[src/rtl/tx_pkt_queue_pkg.sv]
// Shared link constants plus the types used by the transmit packet queue.
// The width macros are guarded so any file of the link may carry them too.
`ifndef TXQ_CONSTS_SVH
`define TXQ_CONSTS_SVH
`define HDR_SZ 4
`define PL_SZ 8
`define ADDR_SZ 4
`define TXQ_SENT_W 16
`endif

package tx_pkt_queue_pkg;
  localparam int PKT_W_DEF = `HDR_SZ + `PL_SZ + `ADDR_SZ;
  localparam int SENT_W    = `TXQ_SENT_W;

  typedef enum logic [1:0] {
    ST_IDLE,
    ST_ISSUE,
    ST_WAIT_UP,
    ST_WAIT_DN
  } txq_state_e;
endpackage

[src/rtl/pkt_fifo.sv]
// Packet storage with wrap-bit pointers; push and pop are independent ports.
// The head word is presented continuously so the caller can register it.
module pkt_fifo #(
  parameter int DEPTH = 4,
  parameter int PKT_W = 16
) (
  input  logic                     clk,
  input  logic                     reset,
  input  logic                     push,
  input  logic [PKT_W-1:0]         push_data,
  input  logic                     pop,
  output logic [PKT_W-1:0]         head_data,
  output logic [$clog2(DEPTH):0]   count,
  output logic                     full,
  output logic                     empty
);
  localparam int AW = $clog2(DEPTH);

  logic [PKT_W-1:0] mem [DEPTH];
  logic [AW:0]      wr_ptr_reg;
  logic [AW:0]      rd_ptr_reg;
  logic [AW:0]      count_reg;
  logic             push_ok;
  logic             pop_ok;

  // Extra MSB distinguishes a full ring from an empty one.
  assign full      = (wr_ptr_reg[AW] != rd_ptr_reg[AW]) &&
                     (wr_ptr_reg[AW-1:0] == rd_ptr_reg[AW-1:0]);
  assign empty     = (wr_ptr_reg == rd_ptr_reg);
  assign push_ok   = push && !full;
  assign pop_ok    = pop && !empty;
  assign head_data = mem[rd_ptr_reg[AW-1:0]];
  assign count     = count_reg;

  always_ff @(posedge clk) begin
    if (push_ok) begin
      mem[wr_ptr_reg[AW-1:0]] <= push_data;
    end
  end

  always_ff @(posedge clk or posedge reset) begin
    if (reset) begin
      wr_ptr_reg <= '0;
      rd_ptr_reg <= '0;
      count_reg  <= '0;
    end else begin
      if (push_ok) wr_ptr_reg <= wr_ptr_reg + 1'b1;
      if (pop_ok)  rd_ptr_reg <= rd_ptr_reg + 1'b1;
      case ({push_ok, pop_ok})
        2'b10:   count_reg <= count_reg + 1'b1;
        2'b01:   count_reg <= count_reg - 1'b1;
        default: count_reg <= count_reg;
      endcase
    end
  end
endmodule

[src/rtl/tx_pkt_queue.sv]
// Packet queue feeding the serial transmitter: one req per packet, then waits
// for tx_busy to rise and fall. Overflow and accept timeout are sticky.
module tx_pkt_queue
  import tx_pkt_queue_pkg::*;
#(
  parameter int DEPTH = 4,
  parameter int GUARD = 4,
  parameter int PKT_W = PKT_W_DEF
) (
  input  logic                   clk,
  input  logic                   reset,
  input  logic                   wr_en,
  input  logic [PKT_W-1:0]       wr_data,
  output logic                   full,
  output logic [$clog2(DEPTH):0] count,
  output logic                   req,
  output logic [PKT_W-1:0]       item_out,
  input  logic                   tx_busy,
  output logic                   overflow,
  output logic                   timeout,
  output logic [SENT_W-1:0]      sent
);
  localparam int GW = $clog2(GUARD + 1);

  txq_state_e        state_reg;
  logic              req_reg;
  logic [PKT_W-1:0]  item_reg;
  logic              overflow_reg;
  logic              timeout_reg;
  logic [SENT_W-1:0] sent_reg;
  logic [GW-1:0]     guard_reg;
  logic [PKT_W-1:0]  head_data;
  logic              empty;
  logic              pop;

  // The head leaves the ring on the same edge that ends the req cycle.
  assign pop = (state_reg == ST_ISSUE);

  pkt_fifo #(
    .DEPTH(DEPTH),
    .PKT_W(PKT_W)
  ) u_fifo (
    .clk      (clk),
    .reset    (reset),
    .push     (wr_en),
    .push_data(wr_data),
    .pop      (pop),
    .head_data(head_data),
    .count    (count),
    .full     (full),
    .empty    (empty)
  );

  always_ff @(posedge clk or posedge reset) begin
    if (reset) begin
      state_reg    <= ST_IDLE;
      req_reg      <= 1'b0;
      item_reg     <= '0;
      overflow_reg <= 1'b0;
      timeout_reg  <= 1'b0;
      sent_reg     <= '0;
      guard_reg    <= '0;
    end else begin
      req_reg <= 1'b0;
      if (wr_en && full) overflow_reg <= 1'b1;
      case (state_reg)
        ST_IDLE: begin
          if (!empty && !tx_busy) begin
            item_reg  <= head_data;
            req_reg   <= 1'b1;
            state_reg <= ST_ISSUE;
          end
        end
        ST_ISSUE: begin
          sent_reg  <= sent_reg + 1'b1;
          guard_reg <= '0;
          state_reg <= ST_WAIT_UP;
        end
        ST_WAIT_UP: begin
          // A timed-out packet is already popped and is not replayed.
          if (tx_busy) begin
            state_reg <= ST_WAIT_DN;
          end else if (guard_reg == GW'(GUARD)) begin
            timeout_reg <= 1'b1;
            state_reg   <= ST_IDLE;
          end else begin
            guard_reg <= guard_reg + 1'b1;
          end
        end
        ST_WAIT_DN: begin
          if (!tx_busy) state_reg <= ST_IDLE;
        end
        default: state_reg <= ST_IDLE;
      endcase
    end
  end

  assign req      = req_reg;
  assign item_out = item_reg;
  assign overflow = overflow_reg;
  assign timeout  = timeout_reg;
  assign sent     = sent_reg;
endmodule

[config.mk]
export PLATFORM = asap7
export DESIGN_NAME = tx_pkt_queue
export DESIGN_NICKNAME = d
export VERILOG_FILES = /design/src/rtl/tx_pkt_queue_pkg.sv /design/src/rtl/pkt_fifo.sv /design/src/rtl/tx_pkt_queue.sv
export SDC_FILE = /design/constraint.sdc
export NUM_CORES = 1
export LEC_CHECK = 0
export CAP_MARGIN = 25
export CORE_UTILIZATION = 60
export CORNER = TC
export DETAILED_ROUTE_END_ITERATION = 12
export DONT_BUFFER_PORTS = 1
export PLACE_DENSITY_LB_ADDON = 0.05
export SETUP_SLACK_MARGIN = 5.0
export SYNTH_ARGS = -nofsm -noshare
export SYNTH_HDL_FRONTEND = slang
export SYNTH_SLANG_ARGS = --single-unit
[constraint.sdc]
# times in ps, capacitances in fF
create_clock -name clk -period 370 [get_ports clk]
set_input_delay 37 -clock clk [delete_from_list [all_inputs] [get_ports clk]]
set_output_delay 37 -clock clk [all_outputs]
set_load 5 [all_outputs]
* Word level (Yosys, flattened, before mapping)
Memory sizes are Yosys's and may differ from the RTL's. A register that Yosys moved wholly into a read port is not among the register bits.
Index checks and enable logic that the tools add are counted.
W data, S select, Z words.
** Word-level totals
- Memories :: 1
- Input port bits :: 20
- Register bits :: 33
- Memory bits (writable) :: 64
** Cells by class
- Bitwise operators :: 1
- $add $sub $neg :: 6
- Muxes and demuxes :: 13
- Reductions and logical operators :: 15
- Equal/unequal tests :: 14
** Memories
- u_fifo.mem :: words 4, width 16, read ports 1, clocked after memory_dff 1, write ports 1, line pkt_fifo.sv:19 : logic [PKT_W-1:0] mem [DEPTH];
** Operators by type and width (number)
- $add A16 B1 Y16 const B :: 1
- $add A3 B1 Y3 const B :: 4
- $pmux W3 S2 :: 2
- $reduce_and A3 Y1 :: 3
- $mux W2 :: 4
- $ne A2 B2 Y1 const B :: 4
- $pmux W2 S4 :: 1
- $eq A2 B2 Y1 const B :: 3
- $mux W3 :: 2
- $logic_and A1 B1 Y1 :: 5
- $eq A2 B1 Y1 const B :: 2
- $mux W1 :: 4
- $reduce_bool A2 Y1 :: 2
- $eq A3 B3 Y1 :: 1
- $eq A3 B3 Y1 const B :: 1
- $logic_not A1 Y1 :: 3
- $ne A3 B3 Y1 const B :: 1
- $sub A3 B1 Y3 const B :: 1
- $eq A2 B2 Y1 :: 1
- $logic_not A2 Y1 :: 1
- $reduce_and A2 Y1 :: 1
- $ne A1 B1 Y1 :: 1
- $not A1 Y1 :: 1

* Depth between registers and ports, before layout
Gate-level depths: netlist (run 1).
- Word-level depth :: 6
- Mapped depth :: 9
- Gate-level depth less buffers :: 8

* By module
A second synthesis (run 1) with hierarchy kept.
** Second synthesis, totals
- Cells, all modules :: 575
- Area, all modules :: 78.455 um^2
** Modules (own cells, without submodules)
- pkt_fifo :: sequential area each 22.074 um^2, cells each 395, times used 1, area an instance 50.943 um^2
- tx_pkt_queue :: sequential area each 15.163 um^2, cells each 180, times used 1, area an instance 27.512 um^2

* Least setup slack after synthesis (run 1)
OpenSTA, ideal clock, no wires.
- Kind :: reg-to-reg
- From :: register u_fifo.wr_ptr_reg[0]
- To :: register u_fifo.count_reg[2] (netlist: u_fifo.count[2])
- Data required time :: 351.1 ps
- Cell stages (with the launch flop) :: 9
- Path slack :: 35.6 ps
- Buffers on the path :: 0
- Clock period less this slack :: 334.4 ps
- Arrival time :: 315.6 ps
- Cells stage by stage :: DFFASRHQNx1 XNOR2x2 AND3x1 OR3x1 FAx1 INVx1 AND4x1 OR4x1 XNOR2x2
** Between the ends
- Cells in the longest elaborated chain, start to end :: 6
- Elaborated cells on any way between the ends :: 11
- Those cells by class :: 4 x eq/ne; 1 x mux; 6 x reduce/logical
** RTL lines
- start, declared :: line pkt_fifo.sv:20 : logic [AW:0] wr_ptr_reg;
- start signal, assigned :: line pkt_fifo.sv:47 : if (push_ok) wr_ptr_reg <= wr_ptr_reg + 1'b1;
- $eq A2 B2 Y1 :: line pkt_fifo.sv:28 : (wr_ptr_reg[AW-1:0] == rd_ptr_reg[AW-1:0]);
- $logic_and A1 B1 Y1 :: line pkt_fifo.sv:27 : assign full = (wr_ptr_reg[AW] != rd_ptr_reg[AW]) &&
- $logic_not A1 Y1 :: line pkt_fifo.sv:30 : assign push_ok = push && !full;
- $logic_and A1 B1 Y1 :: line pkt_fifo.sv:30
- $eq A2 B1 Y1 or $eq A2 B2 Y1 (tied branches) :: line pkt_fifo.sv:49 : case ({push_ok, pop_ok})
- $pmux W3 S2 or $reduce_bool A2 Y1 (tied branches)
- end signal, assigned :: line pkt_fifo.sv:50 : 2'b10: count_reg <= count_reg + 1'b1;
- end signal, assigned :: line pkt_fifo.sv:51 : 2'b01: count_reg <= count_reg - 1'b1;
- end signal, assigned :: line pkt_fifo.sv:52 : default: count_reg <= count_reg;
- end, declared :: line pkt_fifo.sv:22 : logic [AW:0] count_reg;
Parallel ways exist; a longest one is shown, timed or not.
A chain may end at the register's enable or synchronous reset.

* Worst setup path in the final report (run 1)
- From :: register u_fifo.rd_ptr_reg[2]
- To :: register u_fifo.count_reg[2] (netlist: u_fifo.count[2])
** Between the ends
- Cells in the longest elaborated chain, start to end :: 6
- Elaborated cells on any way between the ends :: 11
- Those cells by class :: 4 x eq/ne; 1 x mux; 6 x reduce/logical
** RTL lines
- start, declared :: line pkt_fifo.sv:21 : logic [AW:0] rd_ptr_reg;
- start signal, assigned :: line pkt_fifo.sv:48 : if (pop_ok) rd_ptr_reg <= rd_ptr_reg + 1'b1;
- $ne A1 B1 Y1 :: line pkt_fifo.sv:27
- $logic_and A1 B1 Y1 :: line pkt_fifo.sv:27
- $logic_not A1 Y1 :: line pkt_fifo.sv:30
- $logic_and A1 B1 Y1 :: line pkt_fifo.sv:30
- $eq A2 B1 Y1 or $eq A2 B2 Y1 (tied branches) :: line pkt_fifo.sv:49
- $pmux W3 S2 or $reduce_bool A2 Y1 (tied branches)
Parallel ways exist; a longest one is shown, timed or not.

==> results.py, run 1 <==
metrics = {
    "outcome": {
        "status": "complete, no violations",
    },
    "synth": {
        "ys_types": 29,
        "synth_top_cell_area_share_pct": 24.4,
        "synth_top_area_cell": "DFFHQNx1",
        "synth-seq-area-share_pct": 48.6,
        "syn_avg_cell_area_sq_um": 0.138,
        "ys_warn_count": 1,
        "ys_ff_latch": 113,
        "netlist_instances": 555,
        "syn_area_sq_um": 76.6,
        "synth_area_leaders": "DFFHQNx1 (24%), DFFASRHQNx1 (24%), AO21x1 (6.2%)",
    },
    "finish": {
        "stdcell_count": 774,
        "syn_to_final_growth_pct": 17.7,
        "antennaDiodeCount": 0,
        "finalNetCount": 701,
        "layout-drive-gt1-share_pct": 34.1,
        "finish.utilization_pct": 72.5,
        "fillers": 653,
        "largest_reg_flops": 64,
    },
    "detailed_routing": {
        "drt-initial-drc-count": 75,
        "wl_per_cell_um": 1.71,
        "antenna_left": 0,
        "vias_per_cell": 6.58,
        "drt-total-wl_um": 1330,
        "dr.pass1.iters": 3,
        "remaining_drc_errors": 0,
        "vias": 5096,
    },
    "worst_setup_path": {
        "end_kind": "register",
        "r2r-start": "u_fifo.rd_ptr_reg[2]$_DFFE_PP0P_",
        "crit_start": "u_fifo.rd_ptr_reg[2]$_DFFE_PP0P_",
        "reg2reg_to": "u_fifo.count[2]$_DFFE_PP0P_",
        "critPathArrivalTime_ps": 406,
        "cp.required_ps": 432,
        "r2r_slack_ps": 27,
        "crit_fanout": 5,
        "crit_type": "register to register",
        "reg2reg_depth": 8,
        "start_kind": "register",
        "cp-endpoint": "u_fifo.count[2]$_DFFE_PP0P_",
    },
    "global_route": {
        "grt_pass1_wl_um": 2180,
        "grt_start_max_net_pins": 51,
        "overflow": 0,
        "first_global_vias": 4600,
        "grt_usage_pct": 9.51,
    },
    "timing": {
        "rsz0062_at_grt": "false",
        "finalClockSkew_ps": 4.88,
        "slew_violations": 0,
        "tightest_slew_ps": 211,
        "min_period_over_period_pct": 92.8,
        "setup_violations": 0,
        "final-hold-violation-count": 0,
        "setup_tns_ps": 0,
        "fin_crit_ps": 343,
        "max_freq_mhz": 2910,
        "slew_headroom_pct": 34.2,
    },
    "min_path": {
        "hp-class": "input port to async pin",
    },
    "clocking": {
        "cts.clk_slew.worst_paths_ps": 13,
        "clock_sinks": 113,
        "clk_latency_ps": 82,
        "clockBufferDepth": 2,
        "htree_levels": 4,
        "postCtsSetupRepairBufs": 0,
        "numCtsBuffers": 17,
        "root_buffer": "BUFx4",
        "cts.repair.resized": 0,
        "cts_tree": "built",
    },
    "placed_design": {
        "portBuffers": 0,
        "post-dp-hpwl_um": 824,
        "gp_congestion": 0.535,
        "dp_cells": 669,
    },
    "pwr": {
        "vdd_drop_max_uv": 16900,
        "p_leak_nw": 67.7,
        "power_density_nw_per_um2": 23000,
    },
    "floorplanning": {
        "die_h_um": 13.3,
        "rows": 41,
        "io_pins": 59,
        "dieArea_sq_um": 177,
        "start_util_pct": 61.6,
        "fp.dieW_um": 13.3,
        "core_area_sq_um": 124,
    },
    "flow_run": {
        "drv_cap": 0,
    },
}
[layout make-up]
class                   count  area (sq um)  area share (%)
flip-flops and latches    113          37.2            41.3
multi-input cells         325          33.1            36.7
repair buffers             87          6.65            7.37
clock buffers              27          4.52            5.01
inverters                  87          3.88            4.30
well taps                  82          2.39            2.65
tie cells                  49          2.14            2.38
clock inverters             4         0.292           0.323
[per-stage QoR]
step | hold slack [ps] | area (sq um) | total power, mW | setup WS (ps)
global route | 2.79 | 90.2 | 2.15 | 16.6
detailed placement | 45.3 | 80.0 | 1.65 | 30.5
global placement | 45.1 | 80.0 | 1.64 | 34.2
floorplan | 44.2 | 78.7 | 1.58 | 35.6
finish | 0.437 | 90.2 | 2.08 | 26.7
CTS | 0.692 | 90.0 | 2.08 | 26.8
[synth_stat cells]
cell and count:
INVx1 85, DFFHQNx1 64, AO21x1 54, NAND2x1 52
DFFASRHQNx1 49, NOR2x1 37, OA211x2 33, OA21x2 32
AND2x2 23, XNOR2x2 21, BUFx2 19, AOI21x1 16
OR3x1 11, OR4x1 10, AND3x1 9, AND4x1 8
BUFx3 8, OR5x1 5, OAI21x1 4, XOR2x2 4
AO32x1 2, BUFx6f 2, FAx1 1, INVx2 1
INVx4 1, OA31x2 1, OR2x2 1, TIEHIx1 1
XNOR2x1 1
[critical path, cell delays in order (launching register included)]
cell and delay, ps:
DFFASRHQNx1 69, XNOR2x2 48, OA31x2 32, OR3x1 36, FAx1 33, INVx1 19
AND4x1 19, OR4x1 38, XNOR2x2 29
[repair_timing]
item,in CTS,in global routing
hold buffers,71,3
endpoints found under the setup margin,0,0
hold endpoints to repair,122,7
[cells in the final DEF, fill, tap and decap left out, drive strengths merged, types with 10 or more instances in the layout]
| cell type | n |
|---|---|
| AOI21 | 16 |
| INV | 91 |
| DFFASRHQN | 49 |
| AND2 | 23 |
| NAND2 | 52 |
| OR4 | 10 |
| XNOR2 | 22 |
| BUF | 114 |
| NOR2 | 37 |
| AO21 | 54 |
| OR3 | 11 |
| DFFHQN | 64 |
| OA21 | 32 |
| TIEHI | 49 |
| OA211 | 33 |
[power by group]
part           switching, mW  leakage [nW]  internal, mW
logic                  0.463          37.9         0.462
clock network          0.142          6.75         0.244
registers              0.132          23.0         0.633
total                  0.738          67.7          1.34
[routing by layer]
| layer | global-route usage (%) | wire length (um) | vias to the layer above |
|---|---|---|---|
| M1 | - | - | 2006 |
| M2 | 22.3 | 531 | 2807 |
| M3 | 18.6 | 646 | 238 |
| M4 | 3.40 | 114 | 45 |
| M5 | 2.64 | 33 | 0 |
| M6 | 0 | 0 | 0 |
| M7 | 0 | 0 | - |
[worst min path at each step]
stage           startpoint                     endpoint  slack (ps)  depth (start not counted)
3_3_place_gp       tx_busy     state_reg[0]$_DFFE_PP0P_          45                          1
5_1_grt              reset         sent[12]$_DFFE_PP0P_           3                          2
6_report             reset      item_out[9]$_DFFE_PP0P_         0.4                          2
4_1_cts        wr_data[14]  u_fifo.mem[3][14]$_DFFE_PP_         0.7                          3
2_1_floorplan      tx_busy     state_reg[0]$_DFFE_PP0P_          44                          1
3_5_place_dp       tx_busy     state_reg[0]$_DFFE_PP0P_          45                          1
[cells by family (layout without fill, tap and decap cells)]
family	after synthesis	count (layout)	share of synthesized area, %
compound gates	142	142	19.1
other cells	1	49	0.0571
xor+xnor	26	26	5.46
simple gates	156	156	18.4
buf+inv	116	205	8.15
fa+ha+maj	1	1	0.267
flops	113	113	48.6
No activity file was read; power rests on OpenSTA's default activity.
==> run 2: changes to the inputs <==
--- a/config.mk
+++ b/config.mk
@@ -6,11 +6,11 @@
 export NUM_CORES = 1
 export LEC_CHECK = 0
 export CAP_MARGIN = 25
-export CORE_UTILIZATION = 60
+export CORE_UTILIZATION = 63
 export CORNER = TC
 export DETAILED_ROUTE_END_ITERATION = 12
 export DONT_BUFFER_PORTS = 1
-export PLACE_DENSITY_LB_ADDON = 0.05
+export PLACE_DENSITY = 0.88
 export SETUP_SLACK_MARGIN = 5.0
 export SYNTH_ARGS = -nofsm -noshare
 export SYNTH_HDL_FRONTEND = slang
==> constraint.sdc (replaced) <==
# times in ps, capacitances in fF
create_clock -name clk -period 390 [get_ports clk]
set_input_delay 39 -clock clk [delete_from_list [all_inputs] [get_ports clk]]
set_output_delay 39 -clock clk [all_outputs]
set_load 5 [all_outputs]
==> results.py, run 2 (same netlist as run 1, synthesis figures left out) <==
metrics = {
    "outcome": {
        "status": "complete, no violations",
    },
    "detailed_routing": {
        "wl_per_cell_um": 1.71,
        "antenna_left": 0,
        "vias_per_cell": 6.57,
        "drt-total-wl_um": 1320,
        "remaining_drc_errors": 0,
        "drt-initial-drc-count": 64,
        "dr.pass1.iters": 3,
        "vias": 5076,
    },
    "min_path": {
        "hp-class": "input port to async pin",
    },
    "timing": {
        "tightest_slew_ps": 208,
        "final-hold-violation-count": 0,
        "setup_violations": 0,
        "slew_headroom_pct": 34.9,
        "fin_crit_ps": 360,
        "min_period_over_period_pct": 92.2,
        "setup_tns_ps": 0,
        "slew_violations": 0,
        "rsz0062_at_grt": "false",
        "max_freq_mhz": 2780,
        "finalClockSkew_ps": 5.70,
    },
    "worst_setup_path": {
        "critical_path.max_stage_delay_ps": 79,
        "start_kind": "register",
        "critPathArrivalTime_ps": 422,
        "cp.required_ps": 453,
        "path_common_cell": "XNOR2x2",
        "path_delay_family": "simple AND/OR/NAND/NOR gates",
        "slowest_stage": "DFFASRHQNx1",
        "end_kind": "register",
        "worst-path-buf-inv": 1,
        "path_cells": "XNOR2x2 > AND3x1 > OR3x1 > FAx1 > INVx1 > AND4x1 > OR4x1 > XNOR2x2",
        "reg2reg_to": "u_fifo.count[2]$_DFFE_PP0P_",
        "reg2reg_depth": 8,
        "crit_type": "register to register",
        "r2r_slack_ps": 30,
        "crit_fanout": 6,
        "r2r-start": "u_fifo.wr_ptr_reg[0]$_DFFE_PP0P_",
    },
    "global_route": {
        "first_global_vias": 4740,
        "overflow": 0,
        "grt_usage_pct": 10.0,
        "grt_pass1_wl_um": 2190,
        "grt_start_max_net_pins": 51,
    },
    "finish": {
        "finalNetCount": 701,
        "mostFrequentLayoutCell": "INVx1",
        "antennaDiodeCount": 0,
        "largest_reg_flops": 64,
        "layout-drive-gt1-share_pct": 34.2,
        "layout_common_cells": "INVx1 (84), BUFx2 (78), DFFHQNx1 (64)",
        "finish.utilization_pct": 76.2,
        "stdcell_count": 773,
        "syn_to_final_growth_pct": 17.7,
        "fin_area_sq_um": 90.2,
    },
    "floorplanning": {
        "die_h_um": 13.0,
        "rows": 40,
        "start_util_pct": 64.7,
        "core_area_sq_um": 118,
        "dieArea_sq_um": 170,
        "io_pins": 59,
        "fp.dieW_um": 13.0,
    },
    "clocking": {
        "clockBufferDepth": 2,
        "htree_levels": 4,
        "postCtsSetupRepairBufs": 0,
        "numCtsBuffers": 17,
        "clk_latency_ps": 83,
        "cts_tree": "built",
        "root_buffer": "BUFx4",
        "cts.clk_slew.worst_paths_ps": 14,
        "clock_sinks": 113,
    },
    "placed_design": {
        "dpl-instance-area_sq_um": 79.8,
        "post-dp-hpwl_um": 858,
        "portBuffers": 0,
        "dp_cells": 667,
        "gp_congestion": 0.543,
    },
    "pwr": {
        "sequentialPowerShare_pct": 36.8,
        "p_clk_share_pct": 19.0,
        "vdd_drop_max_uv": 13900,
        "p_leak_nw": 67.6,
        "p_sw_share_pct": 35.5,
        "intPower_mw": 1.28,
        "p_switching_mw": 0.704,
        "power_density_nw_per_um2": 22000,
        "comb_power_share_pct": 44.2,
    },
    "flow_run": {
        "drv_cap": 0,
    },
}
==> run 2: what timing repair did <==
action,4_1_cts,5_1_grt
hold buffers,64,10
hold endpoints to repair,122,18
gates resized for setup,0,0
==> run 2: worst max-delay path by stage <==
stage                                          start                          end  slack (ps)  cells past startpoint
floorplan           u_fifo.wr_ptr_reg[0]$_DFFE_PP0P_  u_fifo.count[2]$_DFFE_PP0P_          56                      8
global placement    u_fifo.wr_ptr_reg[0]$_DFFE_PP0P_  u_fifo.count[2]$_DFFE_PP0P_          49                      8
detailed placement  u_fifo.wr_ptr_reg[0]$_DFFE_PP0P_  u_fifo.count[2]$_DFFE_PP0P_          39                      8
CTS                 u_fifo.wr_ptr_reg[0]$_DFFE_PP0P_  u_fifo.count[2]$_DFFE_PP0P_          33                      8
global route        u_fifo.wr_ptr_reg[0]$_DFFE_PP0P_  u_fifo.count[2]$_DFFE_PP0P_          24                      8
finish              u_fifo.wr_ptr_reg[0]$_DFFE_PP0P_  u_fifo.count[2]$_DFFE_PP0P_          30                      8
==> run 2: per-layer routing <==
layer	global-route usage [%]	routed length, um
M3	20.2	657
M7	0	0
M2	22.5	478
M5	2.82	41
M6	0	0
M4	3.71	142
==> run 2: power groups by stage <==
stage	clock, mW	combinational [mW]	sequential [mW]
floorplan	0	0.781	0.718
global route	0.391	0.917	0.739
CTS	0.379	0.871	0.729
finish	0.377	0.876	0.729
detailed placement	0	0.823	0.737
global placement	0	0.810	0.732
==> run 2: stage by stage <==
step	setup WS, ps	hold slack (ps)	power [mW]
finish	30.4	2.19	1.98
global route	24.1	0.169	2.05
CTS	33.4	0.105	1.98
detailed placement	39.1	47.7	1.56
global placement	49.5	47.1	1.54
floorplan	55.6	46.2	1.50
==> run 2: area by class of cell <==
type | count | area [sq um]
tie | 49 | 2.14
inverter | 87 | 3.88
tap | 80 | 2.33
clock buffer | 29 | 4.75
timing repair buffer | 87 | 6.53
sequential | 113 | 37.2
fill | 565 | 28.2
multi-input combinational | 325 | 33.1
clock inverter | 3 | 0.219
==> run 2: worst reg2reg max path, delay by kind of cell, from the launching register on <==
family | cells | stage delay [ps]
XOR/XNOR | 2 | 81
adder cells (fa/ha/maj) | 1 | 35
buffers and inverters | 1 | 22
AND/OR/NAND/NOR | 4 | 123
flip-flops | 1 | 79
==> run 3: changes to the inputs <==
--- a/config.mk
+++ b/config.mk
@@ -10,6 +10,7 @@
 export CORNER = TC
 export DETAILED_ROUTE_END_ITERATION = 12
 export DONT_BUFFER_PORTS = 1
+export GPL_TIMING_DRIVEN = 0
 export PLACE_DENSITY = 0.88
 export SETUP_SLACK_MARGIN = 5.0
 export SYNTH_ARGS = -nofsm -noshare
==> results.py, run 3 (same netlist as run 1, synthesis figures left out) <==
metrics = {
    "floorplanning": {
        "fp.dieW_um": 13.0,
        "core_area_sq_um": 118,
        "io_pins": 59,
        "rows": 40,
        "die_h_um": 13.0,
        "dieArea_sq_um": 170,
        "start_util_pct": 64.7,
    },
    "detailed_routing": {
        "antenna_left": 0,
        "drt-initial-drc-count": 101,
        "dr.pass1.iters": 3,
        "vias_per_cell": 6.79,
        "drt-total-wl_um": 1420,
        "vias": 5356,
        "remaining_drc_errors": 0,
        "wl_per_cell_um": 1.80,
    },
    "global_route": {
        "use_m4_pct": 3.64,
        "grt_usage_pct": 10.8,
        "grt_pass1_wl_um": 2330,
        "first_global_vias": 4967,
        "gr-usage-m3_pct": 22.1,
        "busiest_layer": "M2",
        "overflow": 0,
        "grt_util_m2_pct": 24.0,
        "grt_start_max_net_pins": 32,
    },
    "pwr": {
        "vdd_drop_max_uv": 13100,
        "p_leak_nw": 69.9,
        "power_density_nw_per_um2": 22000,
    },
    "placed_design": {
        "dp_cells": 684,
        "portBuffers": 0,
        "post-dp-hpwl_um": 998,
        "gp_congestion": 0.551,
    },
    "timing": {
        "setup_tns_ps": 0,
        "finalClockSkew_ps": 4.89,
        "rsz0062_at_grt": "false",
        "min_period_over_period_pct": 92.2,
        "final-hold-violation-count": 0,
        "fin_crit_ps": 360,
        "tightest_slew_ps": 77.6,
        "max_freq_mhz": 2780,
        "slew_violations": 0,
        "slew_headroom_pct": 75.7,
        "setup_violations": 0,
        "holdWs_ps": 2.71,
    },
    "worst_setup_path": {
        "crit_type": "register to register",
        "start_kind": "register",
        "crit_fanout": 7,
        "end_kind": "register",
        "critPathArrivalTime_ps": 422,
        "r2r_slack_ps": 30,
        "cp.required_ps": 452,
    },
    "clocking": {
        "cts_tree": "built",
        "clk_latency_ps": 83,
        "htree_levels": 4,
        "clock_sinks": 113,
        "root_buffer": "BUFx4",
        "numCtsBuffers": 17,
        "cts.clk_slew.worst_paths_ps": 13,
        "clockBufferDepth": 2,
    },
    "finish": {
        "syn_to_final_growth_pct": 19.8,
        "layout-drive-gt1-share_pct": 35.7,
        "finalNetCount": 717,
        "finish.utilization_pct": 77.5,
        "mostFrequentLayoutCell": "BUFx2",
        "layout_common_cells": "BUFx2 (95), INVx1 (84), DFFHQNx1 (64)",
        "fillers": 546,
        "largest_reg_flops": 64,
        "stdcell_count": 789,
        "antennaDiodeCount": 0,
    },
    "min_path": {
        "hp-class": "input port to register",
    },
    "flow_run": {
        "drv_cap": 0,
    },
    "outcome": {
        "status": "complete, no violations",
    },
}
## run 3: changes by cell type in the layout (fill, tap and decap cells not counted)
cell     delta
BUFx6f      +2
BUFx4f      +2
INVx3       -1
BUFx2      +17
BUFx16f     +1
BUFx3       -5
## run 3: timing repair
action,CTS,global route
setup buffers,0,0
gates resized for setup,0,0
endpoints found under the hold margin,91,19
hold buffers,61,12
## run 3: report_power, final
| group | total, mW | leakage (nW) | internal [mW] | switching (mW) |
|---|---|---|---|---|
| registers | 0.724 | 23.0 | 0.601 | 0.124 |
| clock network | 0.381 | 7.08 | 0.246 | 0.135 |
| logic | 0.910 | 39.9 | 0.452 | 0.457 |
## run 3: worst paths after layout
kind                                                        from                          end  cells after the start
worst max-delay path            u_fifo.wr_ptr_reg[1]$_DFFE_PP0P_  u_fifo.count[2]$_DFFE_PP0P_                      8
worst min-delay path                                  wr_data[6]   u_fifo.mem[1][6]$_DFFE_PP_                      3
worst max register to register  u_fifo.wr_ptr_reg[1]$_DFFE_PP0P_  u_fifo.count[2]$_DFFE_PP0P_                      8
worst min register to register           item_out[8]$_DFFE_PP0P_      item_out[8]$_DFFE_PP0P_                      1
max in group asynchronous                                  reset          timeout$_DFFE_PP0P_                      5
min in group asynchronous                                  reset      item_out[8]$_DFFE_PP0P_                      5
## run 3: final cells by class
cell class              count  area (sq um)  share of cell area, %
plain buffers              29          2.38                   2.59
tie cells                  49          2.14                   2.34
inverters                  87          3.88                   4.23
repair buffers             74          5.64                   6.15
multi-input cells         325          33.1                   36.0
flip-flops and latches    113          37.2                   40.6
clock inverters             2         0.146                  0.159
well taps                  80          2.33                   2.54
clock buffers              30          4.91                   5.36
## run 3: routing by layer
layer / wire length (um) / part of all wire [%] / up-vias
M4: 175 / 12 / 48
M1: - / - / 2039
M2: 490 / 34 / 2892
M3: 713 / 50 / 377
M7: 0 / 0 / -
M5: 41 / 2.9 / 0
M6: 0 / 0 / 0
## run 3: worst max-delay path: stages, from the launching register on
cell,delay (ps)
DFFASRHQNx1,80
XNOR2x2,50
AND3x1,28
OR3x1,37
FAx1,34
INVx1,21
AND4x1,21
OR4x1,38
XNOR2x2,30
## run 3: stage by stage
stage          setup slack [ps]  power [mW]  cell area [sq um]
2_1_floorplan              55.6        1.50               78.7
3_3_place_gp               45.4        1.57               81.0
3_5_place_dp               37.1        1.59               81.4
4_1_cts                    31.7        2.01               90.9
5_1_grt                    20.7        2.08               91.7
6_report                   30.3        2.02               91.7
